### src/rtl/counter_10000_ctrl.sv
// Debounced run/stop, clear and mode buttons controlling a 0..9999 decimal counter
// that steps once every TICK_DIV clocks while running.
module counter_10000_ctrl #(
   parameter int TICK_DIV = 10_000_000,
   parameter int DB_LEN   = 1_000_000
) (
   input  logic        clk,
   input  logic        rst,
   input  logic        btn_run_stop,
   input  logic        btn_clear,
   input  logic        btn_mode,
   output logic [13:0] counter,
   output logic        running,
   output logic        mode_down,
   output logic        tick
);

   localparam int DIV_W = (TICK_DIV > 1) ? $clog2(TICK_DIV) : 1;
   localparam int DBC_W = (DB_LEN > 1) ? $clog2(DB_LEN) : 1;
   localparam logic [DIV_W-1:0] DIV_MAX = DIV_W'(TICK_DIV - 1);
   localparam logic [DBC_W-1:0] DBC_MAX = DBC_W'(DB_LEN - 1);
   localparam logic [13:0]      CNT_MAX = 14'd9999;

   typedef enum logic [1:0] {
      ST_STOP  = 2'd0,
      ST_RUN   = 2'd1,
      ST_CLEAR = 2'd2
   } state_t;

   logic [2:0] btn_raw;
   logic [2:0] press;

   assign btn_raw = {btn_mode, btn_clear, btn_run_stop};

   // Bit 0 = run/stop, bit 1 = clear, bit 2 = mode.
   for (genvar gi = 0; gi < 3; gi++) begin : g_btn
      logic             sync1_q;
      logic             sync2_q;
      logic             db_lvl_q;
      logic             db_lvl_d;
      logic             db_lvl_dly_q;
      logic [DBC_W-1:0] db_cnt_q;
      logic [DBC_W-1:0] db_cnt_d;

      always_comb begin
         db_cnt_d = '0;
         db_lvl_d = db_lvl_q;
         if (sync2_q != db_lvl_q) begin
            if (db_cnt_q == DBC_MAX) begin
               db_lvl_d = sync2_q;
            end else begin
               db_cnt_d = db_cnt_q + DBC_W'(1);
            end
         end
      end

      always_ff @(posedge clk or posedge rst) begin
         if (rst) begin
            sync1_q      <= 1'b0;
            sync2_q      <= 1'b0;
            db_lvl_q     <= 1'b0;
            db_lvl_dly_q <= 1'b0;
            db_cnt_q     <= '0;
         end else begin
            sync1_q      <= btn_raw[gi];
            sync2_q      <= sync1_q;
            db_lvl_q     <= db_lvl_d;
            db_lvl_dly_q <= db_lvl_q;
            db_cnt_q     <= db_cnt_d;
         end
      end

      assign press[gi] = db_lvl_q & ~db_lvl_dly_q;
   end

   state_t           state_q, state_d;
   logic [DIV_W-1:0] div_q, div_d;
   logic [13:0]      counter_q, counter_d;
   logic             mode_down_q, mode_down_d;
   logic             running_q, running_d;
   logic             tick_w;
   logic [13:0]      step_val;

   assign tick_w = (state_q == ST_RUN) && (div_q == DIV_MAX);

   always_comb begin
      step_val = '0;
      if (counter_q > CNT_MAX) begin
         step_val = '0;
      end else if (mode_down_q) begin
         step_val = (counter_q == 14'd0) ? CNT_MAX : counter_q - 14'd1;
      end else begin
         step_val = (counter_q == CNT_MAX) ? 14'd0 : counter_q + 14'd1;
      end
   end

   always_comb begin
      state_d     = state_q;
      div_d       = div_q;
      counter_d   = counter_q;
      mode_down_d = mode_down_q;
      case (state_q)
         ST_STOP: begin
            if (press[1]) begin
               state_d = ST_CLEAR;
            end else if (press[0]) begin
               state_d = ST_RUN;
            end
         end
         ST_RUN: begin
            div_d = tick_w ? '0 : div_q + DIV_W'(1);
            if (tick_w) begin
               counter_d = step_val;
            end
            if (press[0]) begin
               state_d = ST_STOP;
            end
         end
         ST_CLEAR: begin
            counter_d = '0;
            div_d     = '0;
            state_d   = ST_STOP;
         end
         default: begin
            state_d = ST_STOP;
         end
      endcase
      if (press[2]) begin
         mode_down_d = ~mode_down_q;
      end
      running_d = (state_d == ST_RUN);
   end

   always_ff @(posedge clk or posedge rst) begin
      if (rst) begin
         state_q     <= ST_STOP;
         div_q       <= '0;
         counter_q   <= '0;
         mode_down_q <= 1'b0;
         running_q   <= 1'b0;
      end else begin
         state_q     <= state_d;
         div_q       <= div_d;
         counter_q   <= counter_d;
         mode_down_q <= mode_down_d;
         running_q   <= running_d;
      end
   end

   assign counter   = counter_q;
   assign running   = running_q;
   assign mode_down = mode_down_q;
   assign tick      = tick_w;

endmodule

### config.mk
export PLATFORM = ihp-sg13g2
export DESIGN_NAME = counter_10000_ctrl
export DESIGN_NICKNAME = d
export VERILOG_FILES = /design/src/rtl/counter_10000_ctrl.sv
export SDC_FILE = /design/constraint.sdc
export NUM_CORES = 1
export LEC_CHECK = 0
export ABC_AREA = 0
export BUFFER_PORTS_ARGS = -buffer_cell sg13g2_buf_4
export CAP_MARGIN = 20
export CORE_AREA = 24 24 168 171
export CTS_CLUSTER_DIAMETER = 80
export DETAILED_ROUTE_END_ITERATION = 16
export DIE_AREA = 0 0 192 195
export GPL_ROUTABILITY_DRIVEN = 0
export GPL_TIMING_DRIVEN = 0
export PLACE_DENSITY = 0.78
export SETUP_SLACK_MARGIN = 0.2
export SYNTH_ARGS = -nofsm -noshare
export SYNTH_HDL_FRONTEND = slang
export SYNTH_SLANG_ARGS = --single-unit
### constraint.sdc
create_clock -name clk -period 2.8 [get_ports clk]
set_input_delay 0.56 -clock clk [delete_from_list [all_inputs] [get_ports clk]]
set_output_delay 0.56 -clock clk [all_outputs]
set_load 0.05 [all_outputs]
==> results of run 1 <==
critical path, stage by stage, from the launching register on:
cell      delay [ns]
dfrbpq_1        0.18
buf_1           0.11
buf_1           0.19
nand4_1         0.20
nor4_2          0.14
and3_1          0.16
buf_4           0.11
buf_4           0.13
power breakdown:
part | total (mW) | switching, mW | internal [mW]
clock | 2.36 | 0.652 | 1.70
sequential | 2.21 | 0.00825 | 2.20
combinational | 0.0530 | 0.0373 | 0.0156
area by class of cell:
cell class,instances,share of cell area (%)
Sequential cell,113,40.6
Multi-Input combinational cell,514,38.2
Clock buffer,49,11.0
Timing Repair Buffer,61,4.37
Buffer,49,3.86
Inverter,31,1.25
Clock inverter,15,0.600
routing by layer:
layer	vias up	wire length, microns	GRT usage [%]
Metal5	-	0	0
Metal3	228	8300	10.7
Metal1	2764	-	-
Metal4	0	1170	0.363
Metal2	2566	10700	18.9
state kept, by name, summed over array words and instances (netlist names):
name / cells
mode_down: 1
counter: 14
g_btn.db_cnt_q: 60
g_btn.sync2_q: 3
state_q: 2
g_btn.db_lvl_q: 3
g_btn.sync1_q: 3
g_btn.db_lvl_dly_q: 3
div_q: 24
cells by family after synthesis:
group / after synthesis / share of synthesized area, %
simple gates: 351 / 28.3
flops: 113 / 48.4
compound gates: 85 / 7.18
buf+inv: 80 / 6.08
xor+xnor: 75 / 9.52
mux: 3 / 0.476
cell usage after synthesis:
cell type,instances,area share [%]
nor3_1,22,1.7
buf_16,1,0.40
nand3b_1,3,0.33
and2_1,12,0.95
a21oi_1,19,1.5
nor4_1,23,2.2
nor4_2,5,0.95
nor2_1,99,6.3
a221oi_1,4,0.51
a22oi_1,10,0.95
nand2b_1,13,1.0
dfrbpq_1,113,48
xnor2_1,39,5.0
buf_8,3,0.62
nand4_1,34,3.2
nand2_1,56,3.6
and3_1,7,0.78
a21o_1,3,0.33
xor2_1,36,4.6
nor2_2,1,0.095
or3_1,4,0.44
nor3_2,5,0.71
and4_1,10,1.3
mux2_1,3,0.48
buf_2,10,0.79
or4_1,5,0.63
buf_1,26,1.7
or2_1,8,0.63
nand3_1,36,2.9
o21ai_1,49,3.9
inv_1,31,1.5
nor2b_1,8,0.63
buf_4,9,1.1
stage by stage:
stage          util [%]  std cells
6_report           65.8        832
3_5_place_dp       58.2        768
2_1_floorplan         -        707
3_3_place_gp       56.8        728
5_1_grt            65.8        832
4_1_cts            65.8        832
cell usage in the layout, fill, tap and decap left out, types with 7 or more instances in the layout:
cell type	count
dfrbpq_1	113
nor2_1	99
buf_1	66
nand2_1	56
o21ai_1	49
inv_1	45
xnor2_1	39
nand3_1	36
xor2_1	36
buf_8	36
nand4_1	34
buf_4	30
nor4_1	23
nor3_1	22
a21oi_1	19
buf_16	17
nand2b_1	13
and2_1	12
buf_2	10
and4_1	10
a22oi_1	10
nor2b_1	8
or2_1	8
and3_1	7
final timing paths:
| check | start | endpoint | slack [ns] |
|---|---|---|---|
| setup / recovery | state_q[0]$_DFF_PP0_ | tick | 0.66 |
| min in group asynchronous | rst | g_btn[2].db_lvl_q$_DFFE_PP0P_ | 0.61 |
| hold reg to reg | g_btn[1].sync1_q$_DFF_PP0_ | g_btn[1].sync2_q$_DFF_PP0_ | 0.19 |
| hold / removal | g_btn[1].sync1_q$_DFF_PP0_ | g_btn[1].sync2_q$_DFF_PP0_ | 0.19 |
| setup reg to reg | state_q[0]$_DFF_PP0_ | counter[13]$_DFFE_PP0P_ | 1.04 |
| max in group asynchronous | rst | g_btn[2].sync2_q$_DFF_PP0_ | 1.63 |
==> results.env, run 1 <==
CTS_NUM_SINKS=113
TOTALWIRELENGTH_MM=20.2
PORT_BUFFERS=21
HOLD_VIOL=0
WORSTHOLDPATHTYPE='flop to flop'
DETAIL-ROUTE-ANTENNA-NETS=0
FINALSETUPVIOLCOUNT=0
GRT_MAX_DEGREE=17
FANOUT_VIOLATIONS=1
DIE_W_MICRONS=192
CLK_TRANSITION_REPORTED_PATHS_NS=0.02
MULTI_INPUT_COMB_AREA_SQ_UM=5210
DRIVE_ABOVE_1_SHARE_PCT=12.6
CRIT_TYPE='flop to output port'
CLOCK_TREE_FROM_TRITONCTS='built'
WORSTMARGINPINSLEW_NS=0.408
GRT_PASS1_VIAS=5462
GRT_FIRST_PASS_WIRELENGTH_MM=33.1
CRITPATHMAXFANOUT=8
YS_FF_LATCH=113
MAXCAPVIOLATIONS=0
AREA.GROWTH.SYNTH_TO_FINAL_PCT=19.1
GROUTE.USAGE.OVERALL_PCT=7.28
CRITPATHREQUIREDTIME_NS=2.24
TIMING.HOLD.WORST_PATH_DEPTH=0
RELSLEWSLACK_PCT=83.7
DP_SLACK_NS=1.03
DR.PASS1.ITERS=4
TOTAL_LEAKAGE_POWER_nW=549
RR_WORST_DEPTH=11
FIN_TOTAL_PWR_mW=4.62
PLACEMENT_ROWS=38
FP.DIEAREA_SQ_UM=37400
SETUP_WS_NS=0.657
DIEHEIGHT_MICRONS=195
NET_TOTAL_IN_THE_FINAL_LAYOUT=824
TRITONCTS.NUM_BUFFERS=49
SYNTH.CELL_AREA_SQ_UM=11400
SYN_AVG_CELL_AREA_SQ_UM=16.2
FINAL.FILL_COUNT=939
SYNTH_WARNINGS=1
VIAS=5558
POSTSYNTHNETCOUNT=712
FINAL_MIN_PERIOD_OVER_CLOCK_PERIOD_PCT=76.5
ROUTED_VIA_DENSITY=6.68
POST_SYNTH_NUM_CELL_TYPES=33
HTREE_NUM_LEVELS=5
FINALHOLDWORSTSLACK_NS=0.191
WORST_CLK_SKEW_NS=0.00498
IO_PINS=22
P_PER_AREA_nW_PER_UM2=339
ROUTE.DETAILED.DRC=0
CTSLONGESTPATHBUFFERS=3
HPWL_DETAILED_MM=14.2
INITIAL_UTILIZATION_PCT=55.3
CTS_POST_SETUP_BUFFERS_INSERTED=0
DRTITER0DRC=336
CELL_AREA_AFTER_PLACEMENT_SQ_UM=12000
POSTLAYOUTCELLAREA_SQ_UM=13600
TIMING.CRITICAL_PATH.TO_TYPE='output port'
GRT_ANTENNA_BEFORE_REPAIR=0
CRIT_ARRIVAL_NS=1.58
FLOORPLAN.CORE_AREA_SQ_UM=20700
INSERTEDDIODECOUNT=0
POST-ROUTE-MIN-PERIOD_NS=2.14
LATEST_CLOCK_ARRIVAL_WITHIN_THE_WORST_SKEW_PAIR_NS=0.36
GRT_OVERFLOW=0
OUTCOME='finished, violations left'
CRITICAL_PATH.STARTPOINT_TYPE='flop'
SYNTHESIS.INSTANCES=707
CTS.REPAIR.RESIZED=0
SLEW_VIOL_FINAL=0
SYNTH.YOSYS.SEQ_AREA_SHARE_PCT=48.4
CLOCK-ROOT-BUFFER='buf_8'
RSZ_0062_RAISED_AFTER_GLOBAL_ROUTING='false'
VDD.IR_DROP.WORST_uV=3220
MAXCLOCKFREQUENCY_MHz=467
CTSHOLDBUFFERS=0
AREA.SEQUENTIAL_SQ_UM=5540
VIOLATED_CHECKS='max-fanout violations'
TIMING.SETUP.TNS_NS=0
WL_PER_CELL_MICRONS=24.3
TAP-CELL-COUNT=0
Note: power is estimated with default switching activity, not from simulation.
==> inputs of run 2 (changes only) <==
clock period = 1.76 ns   (was 2.8 ns; I/O delays follow)
==> run 2 against run 1 <==
The run ends with max-fanout violations, negative setup slack unresolved. Utilization rose by 2.7 points. Via count grew 4.9%. First-iteration DRC count grew 22%. Largest power group unchanged. Combinational power rose by 59%. Sequential power is 59% higher. Critical endpoint is now counter[4]$_DFFE_PP0P_. Non-clock buffer count up 38. Cell count rose by 4.6%. Sequential share of layout area is 1.6 points lower.
==> results.env, run 2 (synthesis results as in run 1) <==
GRT_MAX_DEGREE=17  # unchanged
AREA.GROWTH.SYNTH_TO_FINAL_PCT=24.0  # was 19.1%
SEQ_POWER_SHARE_PCT=47.8  # about the same
INITIAL_UTILIZATION_PCT=55.3  # unchanged
STANDARD_CELL_WITH_THE_MAXIMUM_STAGE_DELAY_ON_THE_CRITICAL_PATH='dfrbpq_1'  # was nand4_1
LAYOUT.CELLS.NON_FILLER=870  # was 832
CRIT_ARRIVAL_NS=2.08  # was 1.58 ns
POSTLAYOUTCELLAREA_SQ_UM=14200  # was 13,600 sq um
DRTITER0DRC=409  # was 336
ROUTE.DETAILED.DRC=0  # unchanged
CLOCK-ROOT-BUFFER='buf_8'  # unchanged
VDD.IR_DROP.WORST_uV=5840  # was 3220 uV
CP_NUM_BUF_INV=11  # was 4
PATH_CELLS='buf_2 > buf_8 > nand4_1 > buf_1 > nor4_2 > buf_1 > buf_1 > buf_1 > buf_1 > buf_1 > buf_2 > nand4_1 > buf_4 > buf_16 > a221oi_1 > a21o_1'  # was buf_1 > buf_1 > nand4_1 > nor4_2 > and3_1 > buf_4 > buf_4
LARGEST_REG_FLOPS=60  # unchanged
PLACEMENT_ROWS=38  # unchanged
INSERTEDDIODECOUNT=0  # unchanged
MAXCAPVIOLATIONS=0  # unchanged
DETAIL-ROUTE-ANTENNA-NETS=0  # unchanged
CELL_AREA_AFTER_PLACEMENT_SQ_UM=12000  # unchanged
SETUP_WS_NS=-0.0732  # was 0.657 ns
RSZ_0062_RAISED_AFTER_GLOBAL_ROUTING='true'  # was false
CRITPATHTOPFAMILY='buffers and inverters'  # unchanged
REGISTERS.TOP_BY_FF_COUNT='g_btn.db_cnt_q'  # unchanged
CRIT_TYPE='flop to flop'  # was flop to output port
SLEW_VIOL_FINAL=0  # unchanged
CLK_TRANSITION_REPORTED_PATHS_NS=0.02  # about the same
CLOCK_TREE_FROM_TRITONCTS='built'  # unchanged
GROUTE.USAGE.OVERALL_PCT=7.57  # was 7.28%
DR.PASS1.ITERS=4  # unchanged
FINALSETUPVIOLCOUNT=7  # was 0
LAYOUT_COMMONEST_CELL='dfrbpq_1'  # unchanged
WORSTHOLDPATHTYPE='primary input to flop'  # was flop to flop
GRT_ANTENNA_BEFORE_REPAIR=0  # unchanged
VIAS=5830  # was 5,558
FP.DIEAREA_SQ_UM=37400  # unchanged
DRIVE_ABOVE_1_SHARE_PCT=16.4  # was 12.6%
TIMING.CRITICAL_PATH.TO_TYPE='flop'  # was output port
CTS_NUM_SINKS=113  # unchanged
GRT_FIRST_PASS_WIRELENGTH_MM=34.3  # was 33.1 mm
GRT_PASS1_VIAS=5572  # was 5,462
SW_FRAC_OF_TOTAL_PCT=15.1  # about the same
CRITPATHREQUIREDTIME_NS=2.00  # was 2.24 ns
FINAL_MIN_PERIOD_OVER_CLOCK_PERIOD_PCT=104
NET_TOTAL_IN_THE_FINAL_LAYOUT=862  # was 824
P_PER_AREA_nW_PER_UM2=518  # was 339 nW/um^2
TIMING.SETUP.TNS_NS=-0.322  # was 0 ns
LATEST_CLOCK_ARRIVAL_WITHIN_THE_WORST_SKEW_PAIR_NS=0.36  # about the same
WORSTMARGINPINSLEW_NS=0.371  # was 0.408 ns
OUTCOME='finished, violations left'  # unchanged
CTSLONGESTPATHBUFFERS=3  # unchanged
HPWL_DETAILED_MM=14.2  # unchanged
TOTALWIRELENGTH_MM=21.9  # was 20.2 mm
RELSLEWSLACK_PCT=85.2  # was 83.7%
VIOLATED_CHECKS='max-fanout violations, negative setup slack'  # was max-fanout violations
TAP-CELL-COUNT=0  # unchanged
TOTAL_LEAKAGE_POWER_nW=530  # was 549 nW
PORT_BUFFERS=21  # unchanged
DIEHEIGHT_MICRONS=195  # unchanged
WL_PER_CELL_MICRONS=25.1  # was 24.3 microns
DP_SLACK_NS=0.0134  # was 1.03 ns
POWER.SHARE.CLOCK_PCT=51.0  # about the same
DIE_W_MICRONS=192  # unchanged
WORST_PATH_LARGEST_CELL_DELAY_NS=0.17  # was 0.20 ns
HOLD_VIOL=0  # unchanged
LAYOUT.CELLS.MOST_COMMON_LIST='dfrbpq_1 (113), nor2_1 (90), buf_1 (84)'  # was dfrbpq_1 (113), nor2_1 (99), buf_1 (66)
IO_PINS=22  # unchanged
PWR-SHARE-COMB_PCT=1.1  # about the same
FANOUT_VIOLATIONS=1  # unchanged
CRIT_TOP_CELL='buf_1'
MAXCLOCKFREQUENCY_MHz=546
CRITICAL_PATH.STARTPOINT_TYPE='flop'  # unchanged
CELL_INTERNAL_PWR_mW=6.24  # was 3.92 mW
HTREE_NUM_LEVELS=5  # unchanged
POST-ROUTE-MIN-PERIOD_NS=1.83
WORST_CLK_SKEW_NS=0.00569  # was 0.00498 ns
TRITONCTS.NUM_BUFFERS=49  # unchanged
ROUTED_VIA_DENSITY=6.70  # was 6.68
GRT_OVERFLOW=0  # unchanged
FINALHOLDWORSTSLACK_NS=0.0824  # was 0.191 ns
CRITPATHMAXFANOUT=7  # was 8
FLOORPLAN.CORE_AREA_SQ_UM=20700  # unchanged
POST-PLACE-CELLS=768  # unchanged
POWER_SWITCHING_mW=1.11  # was 698 uW
==> run 2: final cells by class <==
type / count / area (sq um)
buffer: 49 / 541
clock buffer: 49 / 1500
clock inverter: 15 / 81.6
fill: 873 / 6500
inverter: 31 / 171
multi-input combinational: 514 / 5320
sequential: 113 / 5540
timing repair buffer: 99 / 1030
==> run 2: repair_timing <==
action	in CTS	in global routing
setup endpoints to repair	15	36
setup buffers	26	12
pin swaps	18	18
gates resized for setup	21	24
hold buffers	0	0
==> run 2: worst paths after layout <==
kind,start,to,slack (ns),cells after the start
max,state_q[0]$_DFF_PP0_,counter[4]$_DFFE_PP0P_,-0.07,16
min,btn_mode,g_btn[2].sync1_q$_DFF_PP0_,0.08,1
max reg2reg,state_q[0]$_DFF_PP0_,counter[4]$_DFFE_PP0P_,-0.07,16
min reg2reg,g_btn[1].sync1_q$_DFF_PP0_,g_btn[1].sync2_q$_DFF_PP0_,0.19,0
max in group asynchronous,rst,g_btn[2].sync2_q$_DFF_PP0_,0.79,5
min in group asynchronous,rst,g_btn[2].db_lvl_q$_DFFE_PP0P_,0.41,3
==> run 2: worst reg2reg max path: cells and delay by family (launching register included) <==
family                 cells  stage delay, ns
AO/OA/AOI/OAI              2            0.22
buffers and inverters     11            0.97
flip-flops                 1            0.17
AND/OR/NAND/NOR            3            0.36
==> run 2: per-layer routing <==
| layer | wire length, microns | track usage, % | share of wire (%) |
|---|---|---|---|
| Metal2 | 11700 | 20.0 | 53 |
| Metal3 | 8560 | 10.9 | 39 |
| Metal4 | 1640 | 0.375 | 7.5 |
| Metal5 | 0 | 0 | 0 |
==> run 2: power groups by stage <==
stage	Sequential, mW	Clock, mW	Combinational [mW]
3_3_place_gp	3.54	0	0.0680
3_5_place_dp	3.54	0	0.0836
4_1_cts	3.51	3.77	0.0854
5_1_grt	3.51	3.92	0.0943
6_report	3.51	3.75	0.0843
2_1_floorplan	3.54	0	0.0505
==> run 2: per-stage QoR <==
step | utilization, % | total power, mW
2_1_floorplan | - | 3.59
3_3_place_gp | 56.8 | 3.61
3_5_place_dp | 58.2 | 3.62
4_1_cts | 67.6 | 7.37
5_1_grt | 68.6 | 7.53
6_report | 68.6 | 7.35
==> inputs of run 3 (changes only) <==
ABC_AREA = 1   (was 0)
CORE_AREA = 24 24 161 164   (was 24 24 168 171)
DIE_AREA = 0 0 185 188   (was 0 0 192 195)
GPL_ROUTABILITY_DRIVEN = unset   (was 0)
PLACE_DENSITY = 0.77   (was 0.78)
==> run 3 against run 2 <==
The flow still finishes with violations (max-fanout violations, negative setup slack). Cell area increased by 1.6%. Critical path depth is 7 higher. Area after synthesis fell by 11%. Highest routed layer is now Metal5. Critical path type unchanged.
==> results.env, run 3 <==
LAYOUT_COMMONEST_CELL='buf_1'  # was dfrbpq_1
ROUTE.DETAILED.DRC=0  # unchanged
NET_TOTAL_IN_THE_FINAL_LAYOUT=1011  # was 862
WORSTHOLDPATHTYPE='flop to flop'  # was primary input to flop
P_PER_AREA_nW_PER_UM2=407  # was 518 nW/um^2
SYNTH.YOSYS.SEQ_AREA_SHARE_PCT=54.6  # was 48.4%
CLOCK-ROOT-BUFFER='buf_4'  # was buf_8
CLOCK_TREE_FROM_TRITONCTS='built'  # unchanged
VIAS=6541  # was 5,830
HTREE_NUM_LEVELS=5  # unchanged
GRT_MOST_USED_LAYER='Metal2'  # unchanged
HOLD_VIOL=0  # unchanged
SLEW_VIOL_FINAL=0  # unchanged
PORT_BUFFERS=21  # unchanged
USE_METAL4_PCT=0.165  # was 0.375%
SYNTH.CELL_AREA_SQ_UM=10100  # was 11,400 sq um
GP_ROUTABILITY_CONGESTION=0.494
STANDARD_CELL_WITH_THE_MAXIMUM_STAGE_DELAY_ON_THE_CRITICAL_PATH='dfrbpq_2'  # was dfrbpq_1
SYN_AVG_CELL_AREA_SQ_UM=15.3  # was 16.2 sq um
VDD.IR_DROP.WORST_uV=8150  # was 5840 uV
CRIT_TYPE='flop to flop'  # unchanged
INITIAL_UTILIZATION_PCT=54.4  # was 55.3%
SYNTH.TOP_CELL.AREA_SHARE_PCT=54.6  # was 48.4%
SYNTH_AREA_LEADER_CELL='dfrbpq_1'  # unchanged
REGISTERS.TOP_BY_FF_COUNT='g_btn.db_cnt_q'  # unchanged
LAYOUT.CELLS.NON_FILLER=1019  # was 870
DP_SLACK_NS=-0.165  # was 0.0134 ns
POST_SYNTH_NUM_CELL_TYPES=28  # was 33
VIOLATED_CHECKS='max-fanout violations, negative setup slack'  # unchanged
SYNTHTOPCELLSBYAREA='dfrbpq_1 (55%), nor2_1 (7.8%), nor3_1 (6.2%), nand2_1 (5.6%), inv_1 (5.3%)'  # was dfrbpq_1 (48%), nor2_1 (6.3%), xnor2_1 (5.0%), xor2_1 (4.6%), o21ai_1 (3.9%)
TAP-CELL-COUNT=0  # unchanged
CRITPATHMAXFANOUT=2  # was 7
PLACEMENT_ROWS=36  # was 38
WORST_CLK_SKEW_NS=0.0108  # was 0.00569 ns
IO_PINS=22  # unchanged
TRITONCTS.NUM_BUFFERS=49  # unchanged
SYNTHESIS.INSTANCES=663  # was 707
CTSLONGESTPATHBUFFERS=3  # unchanged
WORSTMARGINPINSLEW_NS=0.345  # was 0.371 ns
LAYOUT.CELLS.MOST_COMMON_LIST='buf_1 (212), dfrbpq_1 (98), inv_1 (94)'  # was dfrbpq_1 (113), nor2_1 (90), buf_1 (84)
OUTCOME='finished, violations left'  # unchanged
YS_DOMINANT_REG_CELL='dfrbpq_1'  # unchanged
CRITPATHTOPFAMILY='buffers and inverters'  # unchanged
METAL3_CAPACITY_USAGE_DURING_GLOBAL_ROUTING_PCT=10.9  # about the same
CRITPATHREQUIREDTIME_NS=2.06  # was 2.00 ns
GRT_PASS1_VIAS=5363  # was 5,572
AREA.GROWTH.SYNTH_TO_FINAL_PCT=42.2  # was 24.0%
WL_PER_CELL_MICRONS=25.7  # was 25.1 microns
CRIT_TOP_CELL='buf_1'  # unchanged
GRT_MAX_DEGREE=17  # unchanged
RELSLEWSLACK_PCT=86.2  # was 85.2%
GRT_FIRST_PASS_WIRELENGTH_MM=33.4  # was 34.3 mm
MAXCLOCKFREQUENCY_MHz=495  # was 546 MHz
FINALSETUPVIOLCOUNT=12  # was 7
DRTITER0DRC=701  # was 409
HPWL_DETAILED_MM=12.1  # was 14.2 mm
COUNT_LEADER_SYNTH='dfrbpq_1'  # unchanged
DIE_W_MICRONS=185  # was 192 microns
FIN_TOTAL_PWR_mW=5.87  # was 7.35 mW
MAXCAPVIOLATIONS=0  # unchanged
CTS_NUM_SINKS=113  # unchanged
TOTALWIRELENGTH_MM=26.2  # was 21.9 mm
CLK_TRANSITION_REPORTED_PATHS_NS=0.04  # was 0.02 ns
GRT_ANTENNA_BEFORE_REPAIR=0  # unchanged
LARGEST_REG_FLOPS=60  # unchanged
CP_NUM_BUF_INV=15  # was 11
PATH_CELLS='nand2_2 > nor2b_2 > nand2_2 > nor2b_2 > nand2_2 > nor2_2 > buf_1 > buf_1 > buf_1 > buf_1 > buf_1 > buf_1 > buf_1 > buf_1 > buf_1 > buf_1 > buf_1 > buf_1 > buf_1 > buf_1 > buf_2 > a21oi_2 > nor3_2'  # was buf_2 > buf_8 > nand4_1 > buf_1 > nor4_2 > buf_1 > buf_1 > buf_1 > buf_1 > buf_1 > buf_2 > nand4_1 > buf_4 > buf_16 > a221oi_1 > a21o_1
WORST_PATH_LARGEST_CELL_DELAY_NS=0.20  # was 0.17 ns
DRIVE_ABOVE_1_SHARE_PCT=31.2  # was 16.4%
TIMING.SETUP.TNS_NS=-0.786  # was -0.322 ns
INSERTEDDIODECOUNT=0  # unchanged
FANOUT_VIOLATIONS=1  # unchanged
FLOORPLAN.CORE_AREA_SQ_UM=18600  # was 20,700 sq um
SYNTH_WARNINGS=1  # unchanged
DR.PASS1.ITERS=4  # unchanged
YS_FF_LATCH=113  # unchanged
FP.DIEAREA_SQ_UM=34800  # was 37,400 sq um
TIMING.CRITICAL_PATH.TO_TYPE='flop'  # unchanged
ROUTED_VIA_DENSITY=6.42  # was 6.70
TOTAL_LEAKAGE_POWER_nW=392  # was 530 nW
YOSYS-TOP-CELLS-COUNT='dfrbpq_1 (113), nor2_1 (109), inv_1 (99), nand2_1 (78), nor3_1 (69)'  # was dfrbpq_1 (113), nor2_1 (99), nand2_1 (56), o21ai_1 (49), xnor2_1 (39)
CRIT_ARRIVAL_NS=2.32  # was 2.08 ns
RSZ_0062_RAISED_AFTER_GLOBAL_ROUTING='true'  # unchanged
LATEST_CLOCK_ARRIVAL_WITHIN_THE_WORST_SKEW_PAIR_NS=0.43  # was 0.36 ns
DIEHEIGHT_MICRONS=188  # was 195 microns
GROUTE.USAGE.OVERALL_PCT=8.05  # was 7.57%
DETAIL-ROUTE-ANTENNA-NETS=0  # unchanged
GRT_OVERFLOW=0  # unchanged
FINALCOREUTILIZATION_PCT=77.4  # was 68.6%
CRITICAL_PATH.STARTPOINT_TYPE='flop'  # unchanged
GR-USAGE-METAL2_PCT=22.3  # was 20.0%
SETUP_WS_NS=-0.261  # was -0.0732 ns
POSTSYNTHNETCOUNT=668  # was 712
FINAL_MIN_PERIOD_OVER_CLOCK_PERIOD_PCT=115  # was 104%
POST-PLACE-CELLS=714  # was 768
POST-ROUTE-MIN-PERIOD_NS=2.02  # was 1.83 ns
run 3: final timing paths:
path	slack, ns	cells after the start	from	to
min in group asynchronous	0.45	4	rst	g_btn[0].db_cnt_q[5]$_DFF_PP0_
min	0.20	0	g_btn[2].sync1_q$_DFF_PP0_	g_btn[2].sync2_q$_DFF_PP0_
max in group asynchronous	0.81	6	rst	div_q[23]$_DFFE_PP0P_
max reg2reg	-0.26	23	div_q[0]$_DFFE_PP0P_	div_q[7]$_DFFE_PP0P_
max	-0.26	23	div_q[0]$_DFFE_PP0P_	div_q[7]$_DFFE_PP0P_
min reg2reg	0.20	0	g_btn[2].sync1_q$_DFF_PP0_	g_btn[2].sync2_q$_DFF_PP0_
run 3: kinds of logic after synthesis:
logic type             count (synthesis)  share of synthesized area [%]
AO/OA/AOI/OAI                         67                           6.19
multiplexers                           3                          0.537
AND/OR/NAND/NOR                      355                           30.5
flip-flops                           113                           54.6
XOR/XNOR                              14                           2.01
buffers and inverters                111                           6.18
run 3: routing by layer:
| layer | wire, microns | vias up |
|---|---|---|
| Metal2 | 13900 | 3056 |
| Metal3 | 9050 | 513 |
| Metal1 | - | 2970 |
| Metal4 | 3240 | 2 |
| Metal5 | 12 | - |
run 3: area by class of cell:
type	instances	area, sq um
Multi-Input combinational cell	439	4580
Timing Repair Buffer	292	2610
Fill cell	652	4200
Clock inverter	15	81.6
Sequential cell	113	5560
Buffer	11	99.8
Clock buffer	49	856
Inverter	100	626
run 3: per-stage QoR:
| stage | area, sq um | hold WS (ns) |
|---|---|---|
| finish | 14400 | 0.195 |
| floorplan | 10300 | 0.184 |
| detailed placement | 10800 | 0.185 |
| global route | 14400 | 0.201 |
| global placement | 10600 | 0.186 |
| CTS | 13100 | 0.00176 |
run 3: where the power goes:
part | switching (mW) | internal, mW
registers | 0.00766 | 3.49
logic | 0.0782 | 0.0363
clock network | 0.880 | 1.37
total | 0.966 | 4.90
run 3: what timing repair did:
action | in CTS | in global routing
endpoints found under the setup margin | 41 | 70
pin swaps | 58 | 94
endpoints found under the hold margin | 2 | 1
hold buffers | 2 | 1
gates resized for setup | 74 | 137
setup buffers | 152 | 86
